$ cat src/rtl/sata_oob_if.sv
// Signal bundle between the OOB sequencer and its PHY / link-layer neighbours.
// master: the sequencer itself; slave: the PHY/link side driving RX status.
interface sata_oob_if;
    logic i_phy_ready;
    logic i_rx_cominit;
    logic i_rx_comwake;
    logic i_rx_valid;
    logic i_rx_align;
    logic o_tx_elecidle;
    logic o_tx_align;
    logic o_link_up;
    logic o_err;

    modport master (
        input  i_phy_ready, i_rx_cominit, i_rx_comwake, i_rx_valid, i_rx_align,
        output o_tx_elecidle, o_tx_align, o_link_up, o_err
    );

    modport slave (
        output i_phy_ready, i_rx_cominit, i_rx_comwake, i_rx_valid, i_rx_align,
        input  o_tx_elecidle, o_tx_align, o_link_up, o_err
    );
endinterface

$ cat src/rtl/sata_oob.sv
// Host-side SATA OOB sequencer: COMRESET/COMWAKE bursts, ALIGN exchange, link up.
// Burst/gap timing is produced by gating TX electrical idle; all outputs are registered.
module sata_oob #(
    parameter int unsigned BURST_CYCLES     = 16,
    parameter int unsigned RESET_GAP_CYCLES = 48,
    parameter int unsigned WAKE_GAP_CYCLES  = 16,
    parameter int unsigned NBURSTS          = 6,
    parameter logic [19:0] TIMEOUT_CYCLES   = 20'd880000,
    parameter int unsigned NSYNC            = 3
) (
    input  logic       i_clk,
    input  logic       i_reset_n,
    sata_oob_if.master bus
);
    localparam int unsigned RST_PERIOD  = BURST_CYCLES + RESET_GAP_CYCLES;
    localparam int unsigned WAKE_PERIOD = BURST_CYCLES + WAKE_GAP_CYCLES;
    localparam int unsigned MAX_PERIOD  = (RST_PERIOD > WAKE_PERIOD) ? RST_PERIOD : WAKE_PERIOD;
    localparam int unsigned CW = $clog2(MAX_PERIOD + 1);
    localparam int unsigned BW = $clog2(NBURSTS + 1);
    localparam int unsigned SW = $clog2(NSYNC + 1);

    localparam logic [CW-1:0] BURST_LAST  = CW'(BURST_CYCLES - 1);
    localparam logic [CW-1:0] RST_LAST    = CW'(RST_PERIOD - 1);
    localparam logic [CW-1:0] WAKE_LAST   = CW'(WAKE_PERIOD - 1);
    localparam logic [BW-1:0] BURSTS_LAST = BW'(NBURSTS - 1);
    localparam logic [SW-1:0] SYNC_LAST   = SW'(NSYNC - 1);
    localparam logic [19:0]   TIMER_LAST  = TIMEOUT_CYCLES - 20'd1;

    typedef enum logic [3:0] {
        IDLE,
        COMRESET,
        AWAIT_COMINIT,
        AWAIT_NOCOMINIT,
        COMWAKE,
        AWAIT_COMWAKE,
        AWAIT_NOCOMWAKE,
        AWAIT_ALIGN,
        SEND_ALIGN,
        READY
    } state_t;

    state_t        state;
    logic [CW-1:0] phase_cnt;
    logic [BW-1:0] burst_cnt;
    logic [19:0]   timer;
    logic [SW-1:0] sync_cnt;
    logic          timed;
    logic          timeout;
    logic          period_end;

    always_comb begin
        timed      = state inside {AWAIT_COMINIT, AWAIT_NOCOMINIT, AWAIT_COMWAKE,
                                   AWAIT_NOCOMWAKE, AWAIT_ALIGN, SEND_ALIGN};
        timeout    = timed && (timer == TIMER_LAST);
        period_end = (phase_cnt == ((state == COMRESET) ? RST_LAST : WAKE_LAST));
    end

    // Outputs are assigned alongside the state they belong to, so they track the state register.
    always_ff @(posedge i_clk or negedge i_reset_n) begin
        if (!i_reset_n) begin
            state             <= IDLE;
            phase_cnt         <= '0;
            burst_cnt         <= '0;
            timer             <= '0;
            sync_cnt          <= '0;
            bus.o_tx_elecidle <= 1'b1;
            bus.o_tx_align    <= 1'b1;
            bus.o_link_up     <= 1'b0;
            bus.o_err         <= 1'b0;
        end else begin
            bus.o_err <= 1'b0;
            if (!bus.i_phy_ready) begin
                state             <= IDLE;
                phase_cnt         <= '0;
                burst_cnt         <= '0;
                timer             <= '0;
                sync_cnt          <= '0;
                bus.o_tx_elecidle <= 1'b1;
                bus.o_tx_align    <= 1'b1;
                bus.o_link_up     <= 1'b0;
            end else if (timeout) begin
                state             <= COMRESET;
                phase_cnt         <= '0;
                burst_cnt         <= '0;
                timer             <= '0;
                sync_cnt          <= '0;
                bus.o_tx_elecidle <= 1'b0;
                bus.o_tx_align    <= 1'b1;
                bus.o_err         <= 1'b1;
            end else begin
                case (state)
                    IDLE: begin
                        state             <= COMRESET;
                        phase_cnt         <= '0;
                        burst_cnt         <= '0;
                        bus.o_tx_elecidle <= 1'b0;
                        bus.o_tx_align    <= 1'b1;
                    end
                    // Shared burst/gap engine; only the gap length differs between the two sequences.
                    COMRESET, COMWAKE: begin
                        if (period_end) begin
                            phase_cnt <= '0;
                            if (burst_cnt == BURSTS_LAST) begin
                                burst_cnt         <= '0;
                                timer             <= '0;
                                state             <= (state == COMRESET) ? AWAIT_COMINIT : AWAIT_COMWAKE;
                                bus.o_tx_elecidle <= 1'b1;
                            end else begin
                                burst_cnt         <= burst_cnt + 1'b1;
                                bus.o_tx_elecidle <= 1'b0;
                            end
                        end else begin
                            phase_cnt <= phase_cnt + 1'b1;
                            if (phase_cnt == BURST_LAST) bus.o_tx_elecidle <= 1'b1;
                        end
                    end
                    AWAIT_COMINIT: begin
                        if (bus.i_rx_cominit) begin
                            state <= AWAIT_NOCOMINIT;
                            timer <= '0;
                        end else begin
                            timer <= timer + 1'b1;
                        end
                    end
                    AWAIT_NOCOMINIT: begin
                        if (!bus.i_rx_cominit) begin
                            state             <= COMWAKE;
                            phase_cnt         <= '0;
                            burst_cnt         <= '0;
                            bus.o_tx_elecidle <= 1'b0;
                            bus.o_tx_align    <= 1'b1;
                        end else begin
                            timer <= timer + 1'b1;
                        end
                    end
                    AWAIT_COMWAKE: begin
                        if (bus.i_rx_comwake) begin
                            state <= AWAIT_NOCOMWAKE;
                            timer <= '0;
                        end else begin
                            timer <= timer + 1'b1;
                        end
                    end
                    AWAIT_NOCOMWAKE: begin
                        if (!bus.i_rx_comwake) begin
                            state             <= AWAIT_ALIGN;
                            timer             <= '0;
                            bus.o_tx_elecidle <= 1'b0;
                            bus.o_tx_align    <= 1'b0;
                        end else begin
                            timer <= timer + 1'b1;
                        end
                    end
                    AWAIT_ALIGN: begin
                        if (bus.i_rx_valid && bus.i_rx_align) begin
                            state          <= SEND_ALIGN;
                            timer          <= '0;
                            sync_cnt       <= '0;
                            bus.o_tx_align <= 1'b1;
                        end else begin
                            timer <= timer + 1'b1;
                        end
                    end
                    SEND_ALIGN: begin
                        timer <= timer + 1'b1;
                        if (bus.i_rx_valid) begin
                            if (bus.i_rx_align) begin
                                sync_cnt <= '0;
                            end else if (sync_cnt == SYNC_LAST) begin
                                state          <= READY;
                                bus.o_link_up  <= 1'b1;
                                bus.o_tx_align <= 1'b0;
                            end else begin
                                sync_cnt <= sync_cnt + 1'b1;
                            end
                        end
                    end
                    READY: ;
                    default: state <= IDLE;
                endcase
            end
        end
    end
endmodule
$ cat src/flat_wrapper.sv
// flat-port wrapper written by rule: the top's interface ports become plain ports
module sata_oob_flat 
#(
    parameter int unsigned BURST_CYCLES     = 16,
    parameter int unsigned RESET_GAP_CYCLES = 48,
    parameter int unsigned WAKE_GAP_CYCLES  = 16,
    parameter int unsigned NBURSTS          = 6,
    parameter logic [19:0] TIMEOUT_CYCLES   = 20'd880000,
    parameter int unsigned NSYNC            = 3
)
  (i_clk, i_reset_n, bus_i_phy_ready, bus_i_rx_cominit, bus_i_rx_comwake, bus_i_rx_valid, bus_i_rx_align, bus_o_tx_elecidle, bus_o_tx_align, bus_o_link_up, bus_o_err);
  sata_oob_if bus_i ();
  input  logic i_clk;
  input  logic i_reset_n;
  input wire logic [$bits(bus_i.i_phy_ready)-1:0] bus_i_phy_ready;
  input wire logic [$bits(bus_i.i_rx_cominit)-1:0] bus_i_rx_cominit;
  input wire logic [$bits(bus_i.i_rx_comwake)-1:0] bus_i_rx_comwake;
  input wire logic [$bits(bus_i.i_rx_valid)-1:0] bus_i_rx_valid;
  input wire logic [$bits(bus_i.i_rx_align)-1:0] bus_i_rx_align;
  output wire logic [$bits(bus_i.o_tx_elecidle)-1:0] bus_o_tx_elecidle;
  output wire logic [$bits(bus_i.o_tx_align)-1:0] bus_o_tx_align;
  output wire logic [$bits(bus_i.o_link_up)-1:0] bus_o_link_up;
  output wire logic [$bits(bus_i.o_err)-1:0] bus_o_err;
  assign bus_i.i_phy_ready = bus_i_phy_ready;
  assign bus_i.i_rx_cominit = bus_i_rx_cominit;
  assign bus_i.i_rx_comwake = bus_i_rx_comwake;
  assign bus_i.i_rx_valid = bus_i_rx_valid;
  assign bus_i.i_rx_align = bus_i_rx_align;
  assign bus_o_tx_elecidle = bus_i.o_tx_elecidle;
  assign bus_o_tx_align = bus_i.o_tx_align;
  assign bus_o_link_up = bus_i.o_link_up;
  assign bus_o_err = bus_i.o_err;
  sata_oob #(.BURST_CYCLES(BURST_CYCLES), .RESET_GAP_CYCLES(RESET_GAP_CYCLES), .WAKE_GAP_CYCLES(WAKE_GAP_CYCLES), .NBURSTS(NBURSTS), .TIMEOUT_CYCLES(TIMEOUT_CYCLES), .NSYNC(NSYNC)) u_core (.i_clk(i_clk), .i_reset_n(i_reset_n), .bus(bus_i));
endmodule
$ cat config.mk
export PLATFORM = ihp-sg13g2
export DESIGN_NAME = sata_oob_flat
export DESIGN_NICKNAME = d
export VERILOG_FILES = /design/src/rtl/sata_oob_if.sv /design/src/rtl/sata_oob.sv /design/src/flat_wrapper.sv
export SDC_FILE = /design/constraint.sdc
export NUM_CORES = 1
export LEC_CHECK = 0
export BUFFER_PORTS_ARGS = -buffer_cell sg13g2_buf_1
export CORE_AREA = 20 20 128 104
export CTS_BUF_LIST = sg13g2_buf_8
export CTS_CLUSTER_SIZE = 7
export DETAILED_ROUTE_END_ITERATION = 10
export DIE_AREA = 0 0 148 124
export GPL_TIMING_DRIVEN = 1
export PLACE_DENSITY = 0.77
export RECOVER_POWER = 25
export SETUP_SLACK_MARGIN = 0.1
export SLEW_MARGIN = 30
export SYNTH_ARGS = -nofsm -noshare
export SYNTH_HDL_FRONTEND = slang
export SYNTH_SLANG_ARGS = --single-unit
$ cat constraint.sdc
create_clock -name i_clk -period 1.45 [get_ports i_clk]
set_input_delay 0.29 -clock i_clk [delete_from_list [all_inputs] [get_ports i_clk]]
set_output_delay 0.29 -clock i_clk [all_outputs]
set_load 0.05 [all_outputs]
==> summary.txt, run 1 <==
post-layout minimum cycle time - 1551 ps
Placer Congestion - 0.4850
clk_skew - 1.857 ps
PD cells - 688.9 nW/um^2
RR Endpoint - u_core.timer[19]
syn nets - 342
Rows - 21
Core Area - 8535 um^2
largest family of logic cells by synthesized area - simple AND/OR/NAND/NOR gates
Final Cycle Share - 107.0%
Area contributors post-synth - dfrbpq_1, o21ai_1, a21o_1
ANT cells - 0
RSZ-0062 raised after global routing - yes
R2R depth - 15
unique cell type count in the Yosys netlist - 31
WL/cell - 21.92 um
Tot Pwr - 4091 uW
WHS Path Cells - 2
post-synth top area share - 40.62%
share of cells above drive strength 1 - 13.42%
most numerous cell in the Yosys netlist - dfrbpq_1
DR iter-0 viols - 218
Final setup viols - 18
outcome - complete, but fails checks
Hold EP - u_core.bus.o_link_up
final net count - 449
mux share of post-synthesis cell area - 0.7522%
placed cells - 405
slew margin rel. - 89.77%
# Taps - 0
CP Max Fanout - 2
fin. max-slew vios - 0
Synth warnings - 1
Tightest Pin Transition - 256.6 ps
chip width - 148 um
leakage - 0.1939 uW
Via-to-Cell Ratio - 6.432
max-fanout violation count - 0
hold slack - 290.3 ps
crit path kind - reg2reg
CP endpoint kind - flip-flop
Port Buf Inserts - 10
Critical Path AT - 1600 ps
Top FF cell, synth - dfrbpq_1
Max Freq - 644.7 MHz
WL final - 9797 um
CTS max path bufs - 2
Seq cells post-synth - 40
antenna viol nets, final - 0
DR vias - 2875
sequential share of the synthesized area - 40.62%
Chip Height - 124 um
max incr delay on CP - 180 ps
CP dominant cell by count - buf_1
Min-Delay Startpoint - u_core.bus.o_link_up
Final Worst Setup Slack - -101.0 ps
GRT Overall Usage - 7.505%
Mapped Cells - 335
worst reg2reg setup slack - -100 ps
first-pass GRT wire length - 16230 um
largest net degree at the start of global routing - 9
maximum VDD drop - 6.317 mV
clk sinks - 40
CP Cell Sequence - nand4_1 -> buf_1 -> buf_1 -> buf_1 -> buf_1 -> buf_1 -> buf_1 -> buf_1 -> buf_1 -> buf_1 -> buf_1 -> inv_2 -> and4_2 -> nand3_1 -> a21oi_2
drt first pass iters - 4
I/O pin count - 11
Fin. Hold Viols - 0
initial antenna violation count - 0
Yosys top cell by area - dfrbpq_1
Reg clk slew, reported paths - 30 ps
Final HPWL DP - 7106 um
die area - 18350 um^2
# fillers - 427
clock buffer count from CTS - 9
synth cell count leaders - dfrbpq_1, o21ai_1, inv_1
CP Launch Type - flip-flop
Congestion Overflow GR - 0
Initial Utilization - 56.53%
FF-to-FF Start - u_core.timer[14]
fraction of the mapped netlist area in simple logic gates - 28.13%
Mean Syn Cell Area - 14.40 um^2
violated checks - negative setup slack
number of global-route vias before repair - 2786
Final Non-Filler Cells - 447
Worst Hold Class - reg2reg
CTS tree - done
Largest delay share family, worst path - buffers and inverters
clk root buf - buf_8
XOR/XNOR Fraction of Synth Area - 1.504%
H-tree levels - 3
Post-Syn Area - 4824 um^2
Area growth syn-to-layout - 23.09%
Compound-Gate Fraction of Synth Area - 21.39%
setup TNS - -752.9 ps
worst path bufs/invs - 11
Critical Path RT - 1500 ps
DRC violations left - 0
Worst-Skew Late Latency - 170 ps
slowest stage cell, crit path - dfrbpq_1
MaxCap Viol Count - 0
[worst max path at each step]
stage	startpoint	end	slack, ps	depth (start not counted)
after CTS	u_core.timer[9]	u_core.timer[8]	-60	8
after global placement	u_core.timer[14]	u_core.timer[19]	7	8
final	u_core.timer[14]	u_core.timer[19]	-100	15
after global routing	u_core.timer[14]	u_core.timer[19]	-200	15
after detailed placement	u_core.timer[14]	u_core.phase_cnt[1]	-20	8
after floorplan	u_core.timer[7]	u_core.timer[3]	40	9
[per-stage QoR]
stage                     worst slack (ps)  util, %  cell area, um^2
after detailed placement            -16.62    62.76             5356
after CTS                           -56.16    68.07             5810
after global routing                -196.5    69.58             5939
final                               -101.0    69.58             5939
after global placement               7.245    62.76             5356
after floorplan                      44.05        -             4843
[placed cells by master, fill, tap and decap left out, drive strengths merged, types with 8 or more instances in the layout]
cell type,Yosys,layout
a22oi,9,9
and2,16,16
nor4,13,13
nor2b,8,8
nand3,15,15
nand2,25,25
a21oi,21,21
inv,28,35
nand2b,8,8
o21ai,39,39
nand4,8,8
a221oi,9,9
a21o,20,20
nor2,16,16
dfrbpq,40,40
buf,20,125
[cell families after synthesis]
logic type | count (synthesis)
multiplexers | 2
XOR/XNOR | 5
buffers and inverters | 48
flip-flops | 40
AND/OR/NAND/NOR | 142
AO/OA/AOI/OAI | 98
[registers in the layout, indices dropped and copies added (netlist names)]
register / flops
u_core.burst_cnt: 3
u_core.bus.o_err: 1
u_core.bus.o_link_up: 1
u_core.bus.o_tx_align: 1
u_core.bus.o_tx_elecidle: 1
u_core.phase_cnt: 7
u_core.state: 4
u_core.sync_cnt: 2
u_core.timer: 20
[layout make-up]
type	count	area, um^2	area share (%)
multi-input cells	247	2556	43.05
clock buffers	9	212.3	3.575
flip-flops and latches	40	1976	33.27
inverters	28	154.2	2.597
repair buffers	116	1002	16.87
clock inverters	7	38.10	0.6416
[power by group]
part	internal [uW]	total [uW]	switching, uW
Sequential	1650	1720	66.2
Clock	470	778	307
Combinational	717	1590	876
Total	2840	4090	1250
[tightest hold or removal path: stages (launching register included)]
cell and delay, ps:
dfrbpq_1 180, a21oi_1 50, nor2_1 30
[what timing repair did]
| item | in CTS | in global routing |
|---|---|---|
| gates resized for setup | 14 | 19 |
| setup buffers | 17 | 9 |
| hold buffers | 0 | 0 |
| endpoints found under the setup margin | 31 | 38 |
| pin swaps | 20 | 17 |
[routing by layer]
| layer | share of wire (%) | routed length (um) | up-vias | track usage [%] |
|---|---|---|---|---|
| Metal2 | 49 | 4809 | 1295 | 18.51 |
| Metal3 | 44 | 4342 | 125 | 12.08 |
| Metal5 | 0.020 | 2 | - | 0 |
| Metal4 | 6.5 | 641 | 2 | 0.1751 |
| Metal1 | - | - | 1453 | - |
(Power assumes the default switching activity.)
==> run 2, diff against run 1 <==
--- a/config.mk
+++ b/config.mk
@@ -6,11 +6,11 @@
 export NUM_CORES = 1
 export LEC_CHECK = 0
 export BUFFER_PORTS_ARGS = -buffer_cell sg13g2_buf_1
-export CORE_AREA = 20 20 128 104
+export CORE_AREA = 20 20 125 102
 export CTS_BUF_LIST = sg13g2_buf_8
 export CTS_CLUSTER_SIZE = 7
 export DETAILED_ROUTE_END_ITERATION = 10
-export DIE_AREA = 0 0 148 124
+export DIE_AREA = 0 0 145 122
 export GPL_TIMING_DRIVEN = 1
 export PLACE_DENSITY = 0.77
 export RECOVER_POWER = 25
==> constraint.sdc (replaced) <==
create_clock -name i_clk -period 1.7 [get_ports i_clk]
set_input_delay 0.34 -clock i_clk [delete_from_list [all_inputs] [get_ports i_clk]]
set_output_delay 0.34 -clock i_clk [all_outputs]
set_load 0.05 [all_outputs]
==> run 2 against run 1 <==
  * Clock skew increased by 1.1 ps
  * Design area shrank 10%
  * Hold slack lost 3.1 ps
  * Maximum frequency down 3.1%
  * Count of clock-buffer cells in the layout is the same
  * The run now ends clean
  * Non-clock buffer count is 60 lower
  * Global-route usage fell by 0.23 points
==> summary.txt, run 2 (same netlist as run 1, synthesis figures left out) <==
max incr delay on CP - 230 ps
Core Area - 7911 um^2
Final setup viols - 0
chip width - 145 um
commonest cells after routing, fill and taps aside - o21ai_1, buf_1, dfrbpq_1, inv_1, nand2_1
CP Launch Type - flip-flop
worst path bufs/invs - 3
worst reg2reg setup slack - 100 ps
initial antenna violation count - 0
WL final - 9247 um
Largest delay share family, worst path - compound AO/OA/AOI/OAI gates
number of global-route vias before repair - 2564
biggest regs - u_core.timer (20), u_core.phase_cnt (7), u_core.state (4)
slew margin rel. - 87.98%
H-tree levels - 3
Congestion Overflow GR - 0
clk root buf - buf_8
hold slack - 287.2 ps
leakage - 0.1837 uW
# Taps - 0
FF-to-FF Start - u_core.state[2]
CP endpoint kind - flip-flop
CTS tree - done
crit path kind - reg2reg
CP Capture Point - u_core.timer[9]
fin. max-slew vios - 0
antenna viol nets, final - 0
largest register by flop count - u_core.timer
clk_skew - 2.937 ps
maximum VDD drop - 4.043 mV
Final Non-Filler Cells - 380
die area - 17690 um^2
Finished Cell Area - 5347 um^2
Worst-Skew Late Latency - 170 ps
slowest stage cell, crit path - dfrbpq_1
max-fanout violation count - 0
cts hold-fix bufs - 0
first-pass GRT wire length - 14910 um
PD cells - 598.4 nW/um^2
clk sinks - 40
largest net degree at the start of global routing - 9
drt first pass iters - 4
Final Cycle Share - 94.20%
placed cells - 365
Chip Height - 122 um
Rows - 20
Initial Utilization - 60.99%
CP Cell Sequence - buf_4 -> buf_1 -> nor2b_1 -> a22oi_1 -> o21ai_1 -> o21ai_1 -> buf_4 -> nor4_1 -> a21o_1
Placer Congestion - 0.4924
Tightest Pin Transition - 301.3 ps
RSZ-0062 raised after global routing - yes
clock buffer count from CTS - 9
post-layout minimum cycle time - 1601 ps
WL/cell - 24.33 um
Max Freq - 624.5 MHz
DR vias - 2570
setup TNS - 0 ps
Worst Hold Class - reg2reg
Final HPWL DP - 6870 um
CP Max Fanout - 8
outcome - completed
Final Core Density - 67.59%
CP Depth - 9
DP Area - 4991 um^2
MaxCap Viol Count - 0
R2R depth - 9
I/O pin count - 11
Crit. Startpoint - u_core.state[2]
Critical Path AT - 1650 ps
Port Buf Inserts - 10
max reg flops - 20
Reg clk slew, reported paths - 30 ps
CTS max path bufs - 2
RR Endpoint - u_core.timer[9]
Critical Path RT - 1750 ps
final net count - 389
share of cells above drive strength 1 - 10.00%
ANT cells - 0
Area growth syn-to-layout - 10.83%
Fin. Hold Viols - 0
DRC violations left - 0
GRT Overall Usage - 7.276%
DR iter-0 viols - 153
Via-to-Cell Ratio - 6.763
-- run 2: changes by cell type in the layout (fill, tap and decap cells not counted), moves of 5 or more --
cell	delta
buf_1	-51
buf_8	-6
dfrbpq_2	-6
inv_1	-6
a21oi_1	+6
dfrbpq_1	+6
buf_2	-5
a21oi_2	-6
-- run 2: cell type report --
| cell class | instances | area [um^2] |
|---|---|---|
| fill | 407 | 2564 |
| multi-input combinational | 247 | 2544 |
| sequential | 40 | 1965 |
| timing repair buffer | 56 | 473.6 |
| clock buffer | 9 | 212.3 |
| inverter | 28 | 152.4 |
-- run 2: worst min path at each step --
stage / from / end / slack (ps) / cells past startpoint
after floorplan: u_core.burst_cnt[1] / u_core.burst_cnt[2] / 270 / 2
after global placement: u_core.bus.o_link_up / u_core.bus.o_link_up / 290 / 2
after detailed placement: u_core.bus.o_link_up / u_core.bus.o_link_up / 290 / 2
after CTS: u_core.bus.o_link_up / u_core.bus.o_link_up / 300 / 2
after global routing: u_core.bus.o_link_up / u_core.bus.o_link_up / 320 / 2
final: u_core.bus.o_link_up / u_core.bus.o_link_up / 290 / 2
-- run 2: stage by stage --
stage                     power, uW  setup slack, ps
after floorplan                2264            211.3
after global placement         2450            92.96
after detailed placement       2476            61.63
after CTS                      3130            123.1
after global routing           3365            15.86
final                          3200            98.63
-- run 2: power breakdown --
part	internal (uW)	switching [uW]	total, uW
clock	388	242	630
combinational	413	677	1090
sequential	1410	73.8	1480
-- run 2: what timing repair did --
action                                  in CTS  in global routing
pin swaps                                    1                  3
gates resized for setup                      3                 19
setup buffers                                2                  4
endpoints found under the setup margin      20                 23
-- run 2: per-layer routing --
| metal | GRT usage, % | wire length (um) |
|---|---|---|
| Metal2 | 17.74 | 4610 |
| Metal5 | 0 | 34 |
| Metal3 | 12.11 | 4301 |
| Metal4 | 0.08276 | 300 |
-- run 2: worst register-to-register path: cells and delay by family, from the launching register on --
family                 cells  stage delay [ps]
AOI/OAI and AO/OA          4              550
buffers and inverters      3              410
DFF                        1              230
and+or+nand+nor            2              290
==> run 3, diff against run 2 <==
--- a/config.mk
+++ b/config.mk
@@ -6,13 +6,13 @@
 export NUM_CORES = 1
 export LEC_CHECK = 0
 export BUFFER_PORTS_ARGS = -buffer_cell sg13g2_buf_1
-export CORE_AREA = 20 20 125 102
+export CORE_AREA = 20 20 123 100
 export CTS_BUF_LIST = sg13g2_buf_8
 export CTS_CLUSTER_SIZE = 7
 export DETAILED_ROUTE_END_ITERATION = 10
-export DIE_AREA = 0 0 145 122
+export DIE_AREA = 0 0 143 120
 export GPL_TIMING_DRIVEN = 1
-export PLACE_DENSITY = 0.77
+export PLACE_DENSITY = 0.88
 export RECOVER_POWER = 25
 export SETUP_SLACK_MARGIN = 0.1
 export SLEW_MARGIN = 30
==> run 3 against run 2 <==
  * Non-clock buffer count increased by 5
  * Largest power group unchanged
  * Via count is 1.2% higher
  * Final cell count grew 1.3%
  * Count of clock-buffer cells in the layout unchanged
  * Clock skew about the same
  * Highest routed layer unchanged
  * Register-to-register slack better by 50 ps
  * Sequential share of layout area rose by 0.16 points
  * Clock power shrank 1%
  * First-iteration DRC count grew 19%
==> summary.txt, run 3 (same netlist as run 1, synthesis figures left out) <==
share of cells above drive strength 1 - 8.571%
worst reg2reg setup slack - 140 ps
MaxCap Viol Count - 0
CTS max path bufs - 2
Final setup viols - 0
Reg clk slew, reported paths - 30 ps
clk sinks - 40
CP Max Fanout - 8
DR iter-0 viols - 182
biggest regs - u_core.timer (20), u_core.phase_cnt (7), u_core.state (4)
Port Buf Inserts - 10
Rows - 20
Worst Hold Class - reg2reg
die area - 17160 um^2
Final Non-Filler Cells - 385
H-tree levels - 3
Crit. Startpoint - u_core.timer[7]
placed cells - 365
CP endpoint kind - flip-flop
cts hold-fix bufs - 0
chip width - 143 um
Placer Congestion - 0.4619
WL final - 8718 um
ANT cells - 0
number of global-route vias before repair - 2478
initial antenna violation count - 0
clk_skew - 3.425 ps
Max Freq - 643.1 MHz
# Taps - 0
Switching Share - 30.11%
DRC violations left - 0
Core Area - 7766 um^2
Critical Path RT - 1740 ps
most common cell after layout, fill and taps aside - buf_1
final net count - 394
Congestion Overflow GR - 0
WL/cell - 22.64 um
max-fanout violation count - 0
fin. max-slew vios - 0
CP Launch Type - flip-flop
post-layout minimum cycle time - 1555 ps
FF-to-FF Start - u_core.timer[7]
RSZ-0062 raised after global routing - yes
Fin. Hold Viols - 0
max incr delay on CP - 210 ps
Tightest Pin Transition - 237.6 ps
PD cells - 598.9 nW/um^2
outcome - completed
maximum VDD drop - 5.028 mV
I/O pin count - 11
Reg power frac - 46.5%
CP Capture Point - u_core.timer[19]
# fillers - 376
multi-input logic area - 2506 um^2
Worst-Skew Late Latency - 170 ps
Via-to-Cell Ratio - 6.758
crit path kind - reg2reg
Final Worst Setup Slack - 144.9 ps
Final HPWL DP - 6640 um
leakage - 0.1810 uW
first-pass GRT wire length - 14230 um
clock buffer count from CTS - 9
Setup WS pre-CTS - 82.74 ps
CTS tree - done
Final Cycle Share - 91.47%
Clk pwr share - 19.5%
CP dominant cell by count - or4_1
GRT Overall Usage - 7.110%
largest net degree at the start of global routing - 9
Chip Height - 120 um
CP Cell Sequence - or4_1 -> or4_1 -> or3_1 -> a221oi_1 -> buf_2 -> buf_4 -> nand3_1 -> a21oi_1
largest register by flop count - u_core.timer
Area growth syn-to-layout - 10.45%
Comb power frac - 34.0%
Critical Path AT - 1590 ps
drt first pass iters - 4
Psw - 961.0 uW
Pint - 2230 uW
setup TNS - 0 ps
commonest cells after routing, fill and taps aside - buf_1, o21ai_1, dfrbpq_1, inv_1, nand2_1
RR Endpoint - u_core.timer[19]
R2R depth - 8
DR vias - 2602
storage element area - 1967 um^2
antenna viol nets, final - 0
max reg flops - 20
clk root buf - buf_8
slew margin rel. - 90.53%
slowest stage cell, crit path - or4_1
Initial Utilization - 62.13%
-- run 3: critical path, delay by kind of cell, from the launching register on --
| family | cells | cell delay (ps) |
|---|---|---|
| buffers and inverters | 2 | 290 |
| and+or+nand+nor | 4 | 680 |
| AOI/OAI and AO/OA | 2 | 250 |
| DFF | 1 | 200 |
-- run 3: area by class of cell --
type                            instances  share of cell area, %
Inverter                               28                  2.860
Clock buffer                            9                  3.984
Sequential cell                        40                  36.91
Multi-Input combinational cell        247                  47.02
Timing Repair Buffer                   61                  9.227
-- run 3: per-stage QoR --
stage               cell area (um^2)  power, uW  hold WS [ps]  util, %
global route                    5329       3363         316.9    68.62
finish                          5329       3192         291.0    68.62
CTS                             5224       3103         292.4    67.27
floorplan                       4824       2264         272.4        -
detailed placement              4991       2466         282.9    64.28
global placement                4991       2437         276.6    64.28
-- run 3: routing by layer --
metal / up-vias / GRT usage [%] / wire length (um)
Metal2: 1193 / 17.36 / 4365
Metal5: - / 0 / 4
Metal4: 2 / 0 / 315
Metal1: 1336 / - / -
Metal3: 71 / 11.72 / 4033
-- run 3: repair_timing --
action,CTS,global route
pin swaps,1,7
setup endpoints to repair,5,23
resized for setup,2,13
setup buffers,2,9
-- run 3: worst min-delay path by stage --
stage,cells past startpoint,endpoint,start
6_report,2,u_core.bus.o_link_up,u_core.bus.o_link_up
5_1_grt,2,u_core.bus.o_link_up,u_core.bus.o_link_up
4_1_cts,2,u_core.bus.o_link_up,u_core.bus.o_link_up
3_5_place_dp,2,u_core.bus.o_link_up,u_core.bus.o_link_up
3_3_place_gp,2,u_core.bus.o_link_up,u_core.bus.o_link_up
2_1_floorplan,2,u_core.burst_cnt[2],u_core.burst_cnt[1]
-- run 3: power groups by stage --
stage          combinational [uW]  clock (uW)  sequential, uW
2_1_floorplan                 812           0            1450
4_1_cts                       993         635            1480
3_5_place_dp                  980           0            1490
6_report                     1080         623            1480
3_3_place_gp                  956           0            1480
5_1_grt                      1200         668            1490
